$ cat src/rtl/systolic_skew_feeder_pkg.sv
// Shared types and constants for the systolic array input feeder.
package systolic_pkg;

  typedef enum logic [1:0] {
    IDLE,
    FEED,
    FLUSH,
    DONE
  } state_t;

  // Zero cycles needed after the last beat so its products reach the far
  // corner PE and settle through the accumulate pipeline.
  function automatic int flush_len(input int arr_height, input int arr_width, input int drain_extra);
    return arr_height + arr_width - 1 + drain_extra;
  endfunction

endpackage

$ cat src/rtl/systolic_skew_feeder_skew_delay_line.sv
// Fixed-depth register chain used to skew one lane of operands in time.
module skew_delay_line #(
  parameter int WIDTH = 16,
  parameter int DEPTH = 1
) (
  input  logic             clk,
  input  logic             reset,
  input  logic [WIDTH-1:0] d,
  output logic [WIDTH-1:0] q
);

  logic [WIDTH-1:0] stage_reg [DEPTH];

  always_ff @(posedge clk) begin
    if (reset) begin
      for (int s = 0; s < DEPTH; s++) begin
        stage_reg[s] <= '0;
      end
    end else begin
      stage_reg[0] <= d;
      for (int s = 1; s < DEPTH; s++) begin
        stage_reg[s] <= stage_reg[s-1];
      end
    end
  end

  assign q = stage_reg[DEPTH-1];

endmodule

$ cat src/rtl/systolic_skew_feeder.sv
// Input staging for the systolic array: diagonal operand skew, zero padding,
// reduction-step counting, pipeline flush and the array done pulse.
module systolic_skew_feeder
  import systolic_pkg::*;
#(
  parameter int WIDTH       = 16,
  parameter int ARR_HEIGHT  = 4,
  parameter int ARR_WIDTH   = 4,
  parameter int K_BITS      = 16,
  parameter int DRAIN_EXTRA = 2
) (
  input  logic                        clk,
  input  logic                        reset,
  input  logic                        start,
  input  logic [K_BITS-1:0]           k_len,
  input  logic                        in_valid,
  output logic                        in_ready,
  input  logic [ARR_HEIGHT*WIDTH-1:0] in_a,
  input  logic [ARR_WIDTH*WIDTH-1:0]  in_b,
  output logic [ARR_HEIGHT*WIDTH-1:0] out_a,
  output logic [ARR_WIDTH*WIDTH-1:0]  out_b,
  output logic                        out_done_flag,
  output logic                        busy
);

  localparam int                FLUSH_LEN  = flush_len(ARR_HEIGHT, ARR_WIDTH, DRAIN_EXTRA);
  localparam logic [K_BITS-1:0] FLUSH_LAST = K_BITS'(FLUSH_LEN - 1);

  state_t            state_reg, state_next;
  logic [K_BITS-1:0] kcnt_reg, kcnt_next;
  logic [K_BITS-1:0] fcnt_reg, fcnt_next;
  logic [K_BITS-1:0] klen_reg, klen_next;
  logic              accept;

  // Only FEED takes beats; every other cycle (and every bubble) pushes zeros.
  assign accept = in_valid && (state_reg == FEED);

  always_ff @(posedge clk) begin
    if (reset) begin
      state_reg <= IDLE;
      kcnt_reg  <= '0;
      fcnt_reg  <= '0;
      klen_reg  <= '0;
    end else begin
      state_reg <= state_next;
      kcnt_reg  <= kcnt_next;
      fcnt_reg  <= fcnt_next;
      klen_reg  <= klen_next;
    end
  end

  always_comb begin
    state_next    = state_reg;
    kcnt_next     = kcnt_reg;
    fcnt_next     = fcnt_reg;
    klen_next     = klen_reg;
    in_ready      = 1'b0;
    busy          = 1'b1;
    out_done_flag = 1'b0;
    case (state_reg)
      IDLE: begin
        busy = 1'b0;
        if (start && (k_len != '0)) begin
          state_next = FEED;
          kcnt_next  = '0;
          klen_next  = k_len;
        end
      end
      FEED: begin
        in_ready = 1'b1;
        if (in_valid) begin
          kcnt_next = kcnt_reg + K_BITS'(1);
          if (kcnt_reg == klen_reg - K_BITS'(1)) begin
            state_next = FLUSH;
            fcnt_next  = '0;
          end
        end
      end
      FLUSH: begin
        if (fcnt_reg == FLUSH_LAST) begin
          state_next = DONE;
        end else begin
          fcnt_next = fcnt_reg + K_BITS'(1);
        end
      end
      DONE: begin
        out_done_flag = 1'b1;
        state_next    = IDLE;
      end
      default: state_next = IDLE;
    endcase
  end

  // Lane i of A and lane j of B get i+1 / j+1 register stages.
  genvar gi;
  generate
    for (gi = 0; gi < ARR_HEIGHT; gi++) begin : g_a_lane
      skew_delay_line #(
        .WIDTH (WIDTH),
        .DEPTH (gi + 1)
      ) u_skew_a (
        .clk   (clk),
        .reset (reset),
        .d     (accept ? in_a[gi*WIDTH +: WIDTH] : {WIDTH{1'b0}}),
        .q     (out_a[gi*WIDTH +: WIDTH])
      );
    end
    for (gi = 0; gi < ARR_WIDTH; gi++) begin : g_b_lane
      skew_delay_line #(
        .WIDTH (WIDTH),
        .DEPTH (gi + 1)
      ) u_skew_b (
        .clk   (clk),
        .reset (reset),
        .d     (accept ? in_b[gi*WIDTH +: WIDTH] : {WIDTH{1'b0}}),
        .q     (out_b[gi*WIDTH +: WIDTH])
      );
    end
  endgenerate

endmodule

$ cat config.mk
export PLATFORM = asap7
export DESIGN_NAME = systolic_skew_feeder
export DESIGN_NICKNAME = d
export VERILOG_FILES = /design/src/rtl/systolic_skew_feeder_pkg.sv /design/src/rtl/systolic_skew_feeder_skew_delay_line.sv /design/src/rtl/systolic_skew_feeder.sv
export SDC_FILE = /design/constraint.sdc
export NUM_CORES = 1
export LEC_CHECK = 0
export BUFFER_PORTS_ARGS = -buffer_cell BUFx2_ASAP7_75t_R
export CAP_MARGIN = 5
export CORE_MARGIN = 1
export CORE_UTILIZATION = 44
export CORNER = BC
export CTS_CLUSTER_SIZE = 14
export DETAILED_ROUTE_END_ITERATION = 16
export GPL_ROUTABILITY_DRIVEN = 0
export PLACE_DENSITY = 0.67
export SETUP_SLACK_MARGIN = 20.0
export SLEW_MARGIN = 20
export SYNTH_ARGS = -nofsm -noshare
export SYNTH_HDL_FRONTEND = slang
export SYNTH_HIERARCHICAL = 1
export SYNTH_MINIMUM_KEEP_SIZE = 0
export SYNTH_SLANG_ARGS = --single-unit
$ cat constraint.sdc
# times in ps, capacitances in fF
create_clock -name clk -period 310 [get_ports clk]
set_input_delay 93 -clock clk [delete_from_list [all_inputs] [get_ports clk]]
set_output_delay 93 -clock clk [all_outputs]
set_load 1 [all_outputs]
# After elaboration in Yosys (flattened, before gate mapping)
# Memory sizes are Yosys's and may differ from the RTL's.
# Index checks and enable logic that the tools add are counted.
# word_totals
reg_bits	50
ram_bits	320
input_bits	148
out_inout_bits	131
wordCells	103
mem_count	8
# op_classes
addsub	3
eq_ne	10
muxes	48
bitwise	18
reduce_logical	12
# memory_table
memory	depth	width	rd	rd_ports_with_merged_regs	wr	line	rtl
g_a_lane[3].u_skew_a.stage_reg	4	16	4	0	4	systolic_skew_feeder_skew_delay_line.sv:12	logic [WIDTH-1:0] stage_reg [DEPTH];
g_b_lane[3].u_skew_b.stage_reg	4	16	4	0	4	systolic_skew_feeder_skew_delay_line.sv:12	
g_a_lane[2].u_skew_a.stage_reg	3	16	3	0	3	systolic_skew_feeder_skew_delay_line.sv:12	
g_b_lane[2].u_skew_b.stage_reg	3	16	3	0	3	systolic_skew_feeder_skew_delay_line.sv:12	
g_a_lane[1].u_skew_a.stage_reg	2	16	2	0	2	systolic_skew_feeder_skew_delay_line.sv:12	
g_b_lane[1].u_skew_b.stage_reg	2	16	2	0	2	systolic_skew_feeder_skew_delay_line.sv:12	
2 more memories	-	-	-	-	-	-	
# ops
op	n
16-bit two-way mux	33
16-bit case mux with 2 select lines	2
16-bit by 1-bit adder with 16-bit output, second input constant	2
16-bit OR reduction	2
1-bit bitwise OR	18
16-bit equality test	1
16-bit by 4-bit equality test with 1-bit output, second input constant	1
16-bit nonzero test	1
16-bit by 1-bit subtractor with 16-bit output, second input constant	1
1-bit two-way mux	8
2-bit two-way mux	4
2-bit != test, second input constant	4
2-bit case mux with 4 select lines	1
4-bit AND reduction	2
2-bit equality test, second input constant	2
2-bit nonzero test	2
3-bit AND reduction	1
2-bit by 1-bit equality test with 1-bit output, second input constant	1
1-bit logical AND	2
2-bit zero test	1
2-bit by 1-bit != test with 1-bit output, second input constant	1
2-bit AND reduction	1

# Longest topological paths before layout
# Gate-level depths: netlist (run 1).
# depth
ltp_word	5
depth_mapped	9
depth_no_buf	7

# Modules after synthesis
# Netlist (run 1), hierarchy kept.
# by_module_without_submodules
module	n_inst	cells_each	area_each_um2	seq_area_each_um2
systolic_skew_feeder	1	498	57.606	14.580
skew_delay_line at g_a_lane[3].u_skew_a ...	2	151	27.119	18.662
skew_delay_line at g_a_lane[2].u_skew_a ...	2	134	21.753	13.997
skew_delay_line at g_a_lane[1].u_skew_a ...	2	100	15.396	9.331
skew_delay_line at g_a_lane[0].u_skew_a ...	2	50	7.698	4.666

# Worst setup path after synthesis (run 1)
# No wires, ideal clock.
# synth_path
path_type	input port to flip-flop
startpoint	in k_len[15]
endpoint	reg kcnt_reg[14]
setup_time_ps	15.0
arrival_time_ps	262.3
t_required_ps	295.0
slack_ps	32.7
stages	7
n_path_buf	0
path_cell_list	OR4x1 > OR5x1 > OAI21x1 > AND2x2 > OR3x1 > XOR2x2 > AND2x2
# synth_via
elab_chain_len	4
# synth_lines
item	line	rtl
start, declared	systolic_skew_feeder.sv:15	input logic [K_BITS-1:0] k_len,
16-bit nonzero test	systolic_skew_feeder.sv:63	if (start && (k_len != '0)) begin
1-bit logical AND	systolic_skew_feeder.sv:63	
2-bit != test (no source line)	-	
3-bit AND reduction (no source line)	-	
end signal, assigned	systolic_skew_feeder.sv:46	kcnt_reg <= kcnt_next;
end, declared	systolic_skew_feeder.sv:30	logic [K_BITS-1:0] kcnt_reg, kcnt_next;
# No other way between the ends.
# A chain may end at the register's enable or synchronous reset.

# Worst setup path in the final report (run 1)
# layout_path
startpoint	reg state_reg[0]
endpoint	out in_ready
# layout_via
elab_chain_len	2
# layout_lines
item	line	rtl
start, declared	systolic_skew_feeder.sv:29	state_t state_reg, state_next;
start signal, assigned	systolic_skew_feeder.sv:45	state_reg <= state_next;
2-bit by 1-bit equality test with 1-bit output	systolic_skew_feeder.sv:60	case (state_reg)
1-bit two-way mux	systolic_skew_feeder.sv:60	
end, declared	systolic_skew_feeder.sv:17	output logic in_ready,
# No other way between the ends.

==> flow_metrics.tcl, run 1 <==
set metrics [dict create \
    clkTransAtPathRegs_ps 11 \
    wl_m4_um 316 \
    yosys_warnings 42 \
    cp_data_required_time_ps 217 \
    ys_ff_latch 370 \
    cts_max_level 1 \
    r2r_cells 8 \
    cts_hold_buf 0 \
    synth_area_leader_cell "DFFHQNx1" \
    syn-mean-instance-area_um2 0.147 \
    port_buffers 278 \
    clockRootBuffer "BUFx8" \
    holdPathEnd "g_b_lane[1].u_skew_b/stage_reg[0][23]" \
    tightest_slew_ps 130 \
    grt_max_degree 62 \
    p_leak_nw 145 \
    ctsResizeCount 2 \
    synth_flop_cell "DFFHQNx1" \
    final_nets 1721 \
    initial_core_util 0.449 \
    grt_pass1_vias 10200 \
    synthCells 1368 \
    drtIter0Drc 151 \
    relSlewSlack 0.595 \
    clk_path_buf_depth 3 \
    synthArstFlopShare 0 \
    drc_errors 0 \
    power_switching_uw 791 \
    final_area_um2 226 \
    status "complete, no violations" \
    synth.top_cell.area_share 0.535 \
    cts_buffers 30 \
    synthXorXnorAreaFrac 0.0239 \
    pwr-share-comb 0.075 \
    antenna_left 0 \
    core-area_um2 449 \
    m2_length_mm 1.17 \
    rsz0062_at_grt "no" \
    vias 10300 \
    place_inst 1697 \
    fmax_mhz 3560 \
    num_rows 78 \
    syn_to_final_growth_pct 12.1 \
    r2r_slack_ps 29 \
    wl_m3_mm 1.42 \
    postCtsSetupRepairBufs 0 \
    grt_pass1_wl_mm 5.01 \
    fin_crit_sh 0.906 \
    gr-total-overflow 0 \
    syn-num-nets 1516 \
    worstPathMaxFanout 9 \
    synthAdderAreaFrac 0 \
    drive_gt1_frac 0.467 \
    dpl_cell_area_um2 216 \
    fin_skew_ps 10.9 \
    cap_violations 0 \
    ys_seq_area_frac 0.535 \
    hold_ws_ps 26.2 \
    syn_area_um2 202 \
    hpwlAfterDp_mm 2.40 \
    r2r-start "klen_reg[0]" \
    p_int_mw 2.85 \
    yosys-top-cells-count "DFFHQNx1, AND2x2, NOR2x1" \
    synthTopCellsByArea "DFFHQNx1, AND2x2, NOR2x1" \
    p_sw_frac 0.217 \
    min_path_type "reg2reg" \
    path_class "reg2out" \
    viasPerCell 5.97 \
    cts_tree "built" \
    p_clk_frac 0.413 \
    grt_usage 0.0690 \
    die_y_um 23.4 \
    wl_mm 3.14 \
    worst_r2r_endpoint "fcnt_reg[11]" \
    synth_comb_area_leader "simple AND/OR/NAND/NOR gates" \
    crit_arrival_ps 188 \
    dr.pass1.iters 4 \
    timing.final.max_slew_violations 0 \
    yosys.area_share.simple 0.293 \
    synth-compound-area-share 0.0455 \
    powerDensity_nw_per_um2 16100 \
    setup-tns-final_ps 0 \
    ir_drop_uv 8370 \
    stdcell_count 1729 \
    end_kind "output port" \
    start_kind "flop" \
    dieArea_um2 548 \
    yosysMostFrequentCell "DFFHQNx1" \
    setup_viol_count_final 0 \
    drt-wirelength-per-cell_um 1.82 \
    p_seq_frac 0.513 \
    finalHoldViolCount 0 \
    clk_latency_ps 77 \
    period_needed_ps 281 \
    die_w_um 23.4 \
    n_antenna_cell 0 \
    hold_path.startpoint "g_b_lane[1].u_skew_b/stage_reg[0][7]" \
    synth_cell_types 35 \
    hold_path_depth 1 \
    ios 279 \
    cts.sinks 370 \
]
==> worst max-delay path by stage <==
stage | from | to | slack, ps
after global placement | k_len[15] | kcnt_reg[11] | 18
after global routing | state_reg[0] | in_ready | 21
after CTS | state_reg[0] | in_ready | 24
final | state_reg[0] | in_ready | 29
after floorplan | k_len[15] | kcnt_reg[14] | 33
after detailed placement | k_len[10] | kcnt_reg[11] | 15
==> cells by family (layout without fill, tap and decap cells) <==
family / after synthesis / after routing
and+or+nand+nor: 598 / 598
DFF: 370 / 370
buffers and inverters: 290 / 495
AOI/OAI and AO/OA: 80 / 80
xor gates and xnor gates: 30 / 30
==> critical path, stage by stage, from the launching register on <==
cell and delay (ps):
DFFHQNx2 57, INVx1 14, AND2x2 21, BUFx2 16
==> area by class of cell <==
cell class / instances / area, um^2
clock buffers: 30 / 9.19
multi-input cells: 708 / 73.2
clock inverters: 2 / 0.700
well taps: 156 / 4.55
inverters: 161 / 7.57
repair buffers: 302 / 22.8
fillers: 2077 / 223
flip-flops and latches: 370 / 108
==> per-layer routing <==
layer  vias to the layer above  GRT usage  share of wire
M7                           -          0              0
M6                           0          0              0
M5                           0     0.0329          0.076
M4                         208     0.0284           0.10
M3                         489      0.134           0.45
M2                        5154      0.145           0.37
M1                        4467          -              -
==> power groups by stage <==
stage,Clock [mW],Combinational [mW],Sequential (mW)
detailed placement,0,0.273,1.92
global route,1.58,0.286,1.87
CTS,1.53,0.274,1.87
global placement,0,0.272,1.92
finish,1.50,0.272,1.87
floorplan,0,0.228,1.92
==> through the flow <==
step,utilization,power (mW),setup WS (ps)
floorplan,-,2.14,32.7
global placement,0.480,2.19,18.4
detailed placement,0.480,2.19,15.5
CTS,0.503,3.67,24.3
global route,0.503,3.73,21.3
finish,0.503,3.64,29.1
==> layout by cell type, fill, tap and decap left out, types with 22 or more instances in the layout <==
| master | netlist | final |
|---|---|---|
| BUFx2 | 95 | 277 |
| NAND2x1 | 24 | 24 |
| DFFHQNx1 | 370 | 369 |
| AND2x2 | 214 | 214 |
| NOR2x1 | 166 | 166 |
| OA211x2 | 22 | 22 |
| INVx1 | 153 | 153 |
| BUFx16f | 0 | 27 |
| OR3x1 | 27 | 27 |
| NOR2x2 | 40 | 40 |
| AND2x4 | 60 | 60 |
Note: power is estimated with default switching activity, not from simulation.
==> run 2: changes to the inputs <==
--- a/config.mk
+++ b/config.mk
@@ -7,6 +7,7 @@
 export LEC_CHECK = 0
 export BUFFER_PORTS_ARGS = -buffer_cell BUFx2_ASAP7_75t_R
 export CAP_MARGIN = 5
+export CORE_ASPECT_RATIO = 1.75
 export CORE_MARGIN = 1
 export CORE_UTILIZATION = 44
 export CORNER = BC
==> flow_metrics.tcl, run 2 (synthesized netlist as in run 1, its figures left out) <==
set metrics [dict create \
    ios 279 \
    final_cell_mix "DFFHQNx1, BUFx2, AND2x2" \
    clk_path_buf_depth 3 \
    relSlewSlack 0.683 \
    wl_m4_um 389 \
    fin_skew_ps 7.44 \
    end_kind "flop" \
    grt_max_degree 55 \
    port_buffers 278 \
    clkTransAtPathRegs_ps 11 \
    crit_arrival_ps 339 \
    clockRootBuffer "BUFx8" \
    fmax_mhz 3560 \
    drc_errors 0 \
    p_leak_nw 146 \
    viasPerCell 5.79 \
    gr-total-overflow 0 \
    status "complete, no violations" \
    num_rows 104 \
    period_needed_ps 281 \
    worstPathMaxFanout 6 \
    cts.sinks 370 \
    setup_viol_count_final 0 \
    grt_pass1_wl_mm 5.05 \
    crit_path_top_delay_cell "OR5x2" \
    die_w_um 18.2 \
    drt-wirelength-per-cell_um 1.81 \
    path_common_cell "OR5x2" \
    core-area_um2 453 \
    cts_max_level 1 \
    cp_data_required_time_ps 369 \
    grt_usage 0.0702 \
    drtIter0Drc 162 \
    ir_drop_uv 9390 \
    timing.final.max_slew_violations 0 \
    crit_path_cell_trace "OR5x2, OR5x2, OR3x1, OR2x2, OR4x1, OA211x2, AOI211x1" \
    dr.pass1.iters 3 \
    p_total_mw 3.65 \
    postCtsSetupRepairBufs 0 \
    hpwlAfterDp_mm 2.49 \
    finalHoldViolCount 0 \
    dieArea_um2 551 \
    hold_ws_ps 27.2 \
    final_nets 1721 \
    tightest_slew_ps 101 \
    grt_pass1_vias 10200 \
    cts_buffers 30 \
    n_antenna_cell 0 \
    cap_violations 0 \
    initial_core_util 0.445 \
    worst-path-buf-inv 0 \
    clk_latency_ps 75 \
    vias 10300 \
    syn_to_final_growth_pct 13.0 \
    drive_gt1_frac 0.467 \
    wl_m3_mm 1.43 \
    die_y_um 30.3 \
    cpLargestDelayFamily "simple AND/OR/NAND/NOR gates" \
    powerDensity_nw_per_um2 16000 \
    layout_commonest_cell "DFFHQNx1" \
    min_path_type "reg2reg" \
    path_class "reg2reg" \
    nFillCells 2094 \
    fin_crit_sh 0.905 \
    m2_length_mm 1.26 \
    max_stage_delay_ps 51 \
    wl_mm 3.22 \
    cts_tree "built" \
    start_kind "flop" \
    antenna_left 0 \
    setup-tns-final_ps 0 \
    rsz0062_at_grt "no" \
]
run 2: cell count changes in the layout (fill, tap and decap cells not counted):
cell,before,now
BUFx3,19,16
BUFx6f,5,7
BUFx16f,27,28
BUFx24,0,1
CKINVDCx12,1,0
DFFHQNx1,369,370
DFFHQNx2,1,0
run 2: worst register-to-register path, stage delays in order, from the launching register on:
cell      delay (ps)
DFFHQNx1          47
OR5x2             51
OR5x2             49
OR3x1             26
OR2x2             21
OR4x1             31
OA211x2           30
AOI211x1          10
run 2: area by class of cell:
type	count	area [um^2]	area share
flip-flops and latches	370	108	0.474
multi-input cells	708	73.2	0.321
repair buffers	302	23.2	0.102
clock buffers	31	9.51	0.0417
inverters	161	7.57	0.0332
well taps	208	6.07	0.0266
clock inverters	1	0.321	0.00141
run 2: metal layers:
layer | share of wire | up-vias | global-route usage
M7 | 0 | - | 0
M5 | 0.045 | 0 | 0.0233
M4 | 0.12 | 127 | 0.0320
M3 | 0.44 | 474 | 0.134
M6 | 0 | 0 | 0
M2 | 0.39 | 5236 | 0.157
M1 | - | 4467 | -
run 2: metrics by stage:
stage,setup WS (ps),area (um^2),cells,utilization
2_1_floorplan,32.7,202,1368,-
3_3_place_gp,18.3,218,1749,0.480
3_5_place_dp,14.3,218,1749,0.480
4_1_cts,33.1,228,1781,0.502
5_1_grt,24.0,228,1781,0.502
6_report,29.4,228,1781,0.502
run 2: path summary, 6_finish.rpt:
check	slack [ps]	depth (start not counted)	from	to
worst min register to register	27	1	g_a_lane[3].u_skew_a/stage_reg[1][15]	g_a_lane[3].u_skew_a/stage_reg[2][15]
worst max-delay path	29	7	fcnt_reg[3]	fcnt_reg[15]
worst min-delay path	27	1	g_a_lane[3].u_skew_a/stage_reg[1][15]	g_a_lane[3].u_skew_a/stage_reg[2][15]
worst max register to register	29	7	fcnt_reg[3]	fcnt_reg[15]
run 2: power by group:
part | leakage (nW) | switching (mW) | internal [mW] | total [mW]
Sequential | 60.9 | 0.0203 | 1.85 | 1.87
Clock | 9.68 | 0.630 | 0.877 | 1.51
Combinational | 75.3 | 0.130 | 0.142 | 0.273
Total | 146 | 0.781 | 2.87 | 3.65
run 2: repair_timing:
action,CTS,global route
endpoints found under the hold margin,0,0
endpoints found under the setup margin,5,0
hold buffers,0,0
resized for setup,1,0
==> run 3: changes to the inputs <==
--- a/config.mk
+++ b/config.mk
@@ -7,16 +7,17 @@
 export LEC_CHECK = 0
 export BUFFER_PORTS_ARGS = -buffer_cell BUFx2_ASAP7_75t_R
 export CAP_MARGIN = 5
+export CELL_PAD_IN_SITES_DETAIL_PLACEMENT = 1
+export CELL_PAD_IN_SITES_GLOBAL_PLACEMENT = 2
 export CORE_ASPECT_RATIO = 1.75
 export CORE_MARGIN = 1
-export CORE_UTILIZATION = 44
+export CORE_UTILIZATION = 38
 export CORNER = BC
 export CTS_CLUSTER_SIZE = 14
 export DETAILED_ROUTE_END_ITERATION = 16
 export GPL_ROUTABILITY_DRIVEN = 0
-export PLACE_DENSITY = 0.67
+export PLACE_DENSITY = 0.82
 export SETUP_SLACK_MARGIN = 20.0
-export SLEW_MARGIN = 20
 export SYNTH_ARGS = -nofsm -noshare
 export SYNTH_HDL_FRONTEND = slang
 export SYNTH_HIERARCHICAL = 1
==> flow_metrics.tcl, run 3 (synthesized netlist as in run 1, its figures left out) <==
set metrics [dict create \
    start_kind "flop" \
    setup_viol_count_final 0 \
    final_area_um2 229 \
    timing.final.max_slew_violations 0 \
    hold_path_depth 1 \
    fmax_mhz 3570 \
    min_path_type "reg2reg" \
    r2r_cells 7 \
    hold_path.startpoint "g_b_lane[3].u_skew_b/stage_reg[1][3]" \
    fin_skew_ps 10.2 \
    dr.pass1.iters 3 \
    ios 279 \
    gr-total-overflow 0 \
    rsz0062_at_grt "no" \
    layout_commonest_cell "DFFHQNx1" \
    n_antenna_cell 0 \
    clk_path_buf_depth 3 \
    core-area_um2 524 \
    path_class "reg2reg" \
    relSlewSlack 0.644 \
    fin_crit_sh 0.903 \
    clockRootBuffer "BUFx8" \
    cts_tree "built" \
    worstPathMaxFanout 12 \
    dieArea_um2 630 \
    worst_r2r_endpoint "fcnt_reg[11]" \
    status "complete, no violations" \
    drc_errors 0 \
    port_buffers 278 \
    viasPerCell 5.76 \
    tightest_slew_ps 114 \
    r2r_slack_ps 30 \
    r2r-start "klen_reg[3]" \
    end_kind "flop" \
    crit_arrival_ps 338 \
    cts_max_level 1 \
    final_nets 1727 \
    drt-wirelength-per-cell_um 1.97 \
    die_y_um 32.5 \
    ir_drop_uv 6010 \
    final_cell_mix "DFFHQNx1, BUFx2, AND2x2" \
    setup-tns-final_ps 0 \
    initial_core_util 0.384 \
    cp_data_required_time_ps 368 \
    num_rows 112 \
    grt_max_degree 31 \
    period_needed_ps 280 \
    clk_latency_ps 79 \
    drive_gt1_frac 0.469 \
    hold_ws_ps 28.2 \
    cts.sinks 370 \
    clkTransAtPathRegs_ps 11 \
    cap_violations 0 \
    antenna_left 0 \
    p_leak_nw 146 \
    holdPathEnd "g_b_lane[3].u_skew_b/stage_reg[2][3]" \
    wl_mm 3.55 \
    powerDensity_nw_per_um2 15900 \
    hpwlAfterDp_mm 2.82 \
    drtIter0Drc 121 \
    cts_buffers 30 \
    vias 10400 \
    grt_usage 0.0685 \
    syn_to_final_growth_pct 13.4 \
    grt_pass1_wl_mm 5.47 \
    grt_pass1_vias 10600 \
    cts_hold_buf 0 \
    dpl_cell_area_um2 218 \
    finalHoldViolCount 0 \
    die_w_um 19.4 \
    p_total_mw 3.64 \
]
run 3: changes by cell type in the layout (fill, tap and decap cells not counted):
cell	previous run	this run
BUFx6f	7	8
BUFx24	1	0
BUFx3	16	22
BUFx16f	28	27
CKINVDCx12	0	1
run 3: per-stage QoR:
step,util,setup WS (ps),instances
floorplan,-,32.7,1368
global placement,0.417,16.6,1771
detailed placement,0.417,15.2,1771
CTS,0.436,29.0,1803
global route,0.436,21.5,1803
finish,0.436,30.2,1803
run 3: worst max-delay path by stage:
stage | from | endpoint | depth (start not counted)
final | klen_reg[3] | fcnt_reg[11] | 7
after global routing | klen_reg[3] | fcnt_reg[8] | 7
after floorplan | k_len[15] | kcnt_reg[14] | 7
after CTS | klen_reg[3] | fcnt_reg[8] | 7
after detailed placement | k_len[7] | kcnt_reg[11] | 8
after global placement | k_len[7] | kcnt_reg[14] | 8
run 3: metal layers:
| metal | vias up | GRT usage | wire length (um) |
|---|---|---|---|
| M7 | - | 0 | 0 |
| M5 | 0 | 0.0255 | 176 |
| M6 | 0 | 0 | 0 |
| M1 | 4479 | - | - |
| M2 | 5343 | 0.141 | 1390 |
| M3 | 431 | 0.145 | 1720 |
| M4 | 132 | 0.0218 | 268 |
run 3: cell type report:
| class | instances | area, um^2 |
|---|---|---|
| clock buffers | 30 | 9.19 |
| clock inverters | 2 | 0.700 |
| fillers | 3059 | 296 |
| inverters | 161 | 7.57 |
| multi-input cells | 708 | 73.2 |
| flip-flops and latches | 370 | 108 |
| well taps | 224 | 6.53 |
| repair buffers | 308 | 23.5 |
run 3: critical path, stage by stage (launching register included):
cell and delay [ps]:
DFFHQNx1 49, AND5x2 46, AOI211x1 22, OR4x1 26
OA211x2 28, AND5x1 19, OR3x1 48, OAI21x1 16
run 3: where the power goes:
group | total [mW] | switching, mW | internal, mW | leakage [nW]
Sequential | 1.87 | 0.0194 | 1.85 | 60.9
Combinational | 0.275 | 0.132 | 0.143 | 75.4
Clock | 1.50 | 0.645 | 0.858 | 9.56
Total | 3.64 | 0.797 | 2.85 | 146
run 3: timing repair:
action,4_1_cts,5_1_grt
setup buffers,0,0
endpoints found under the setup margin,9,0
gates resized for setup,1,0
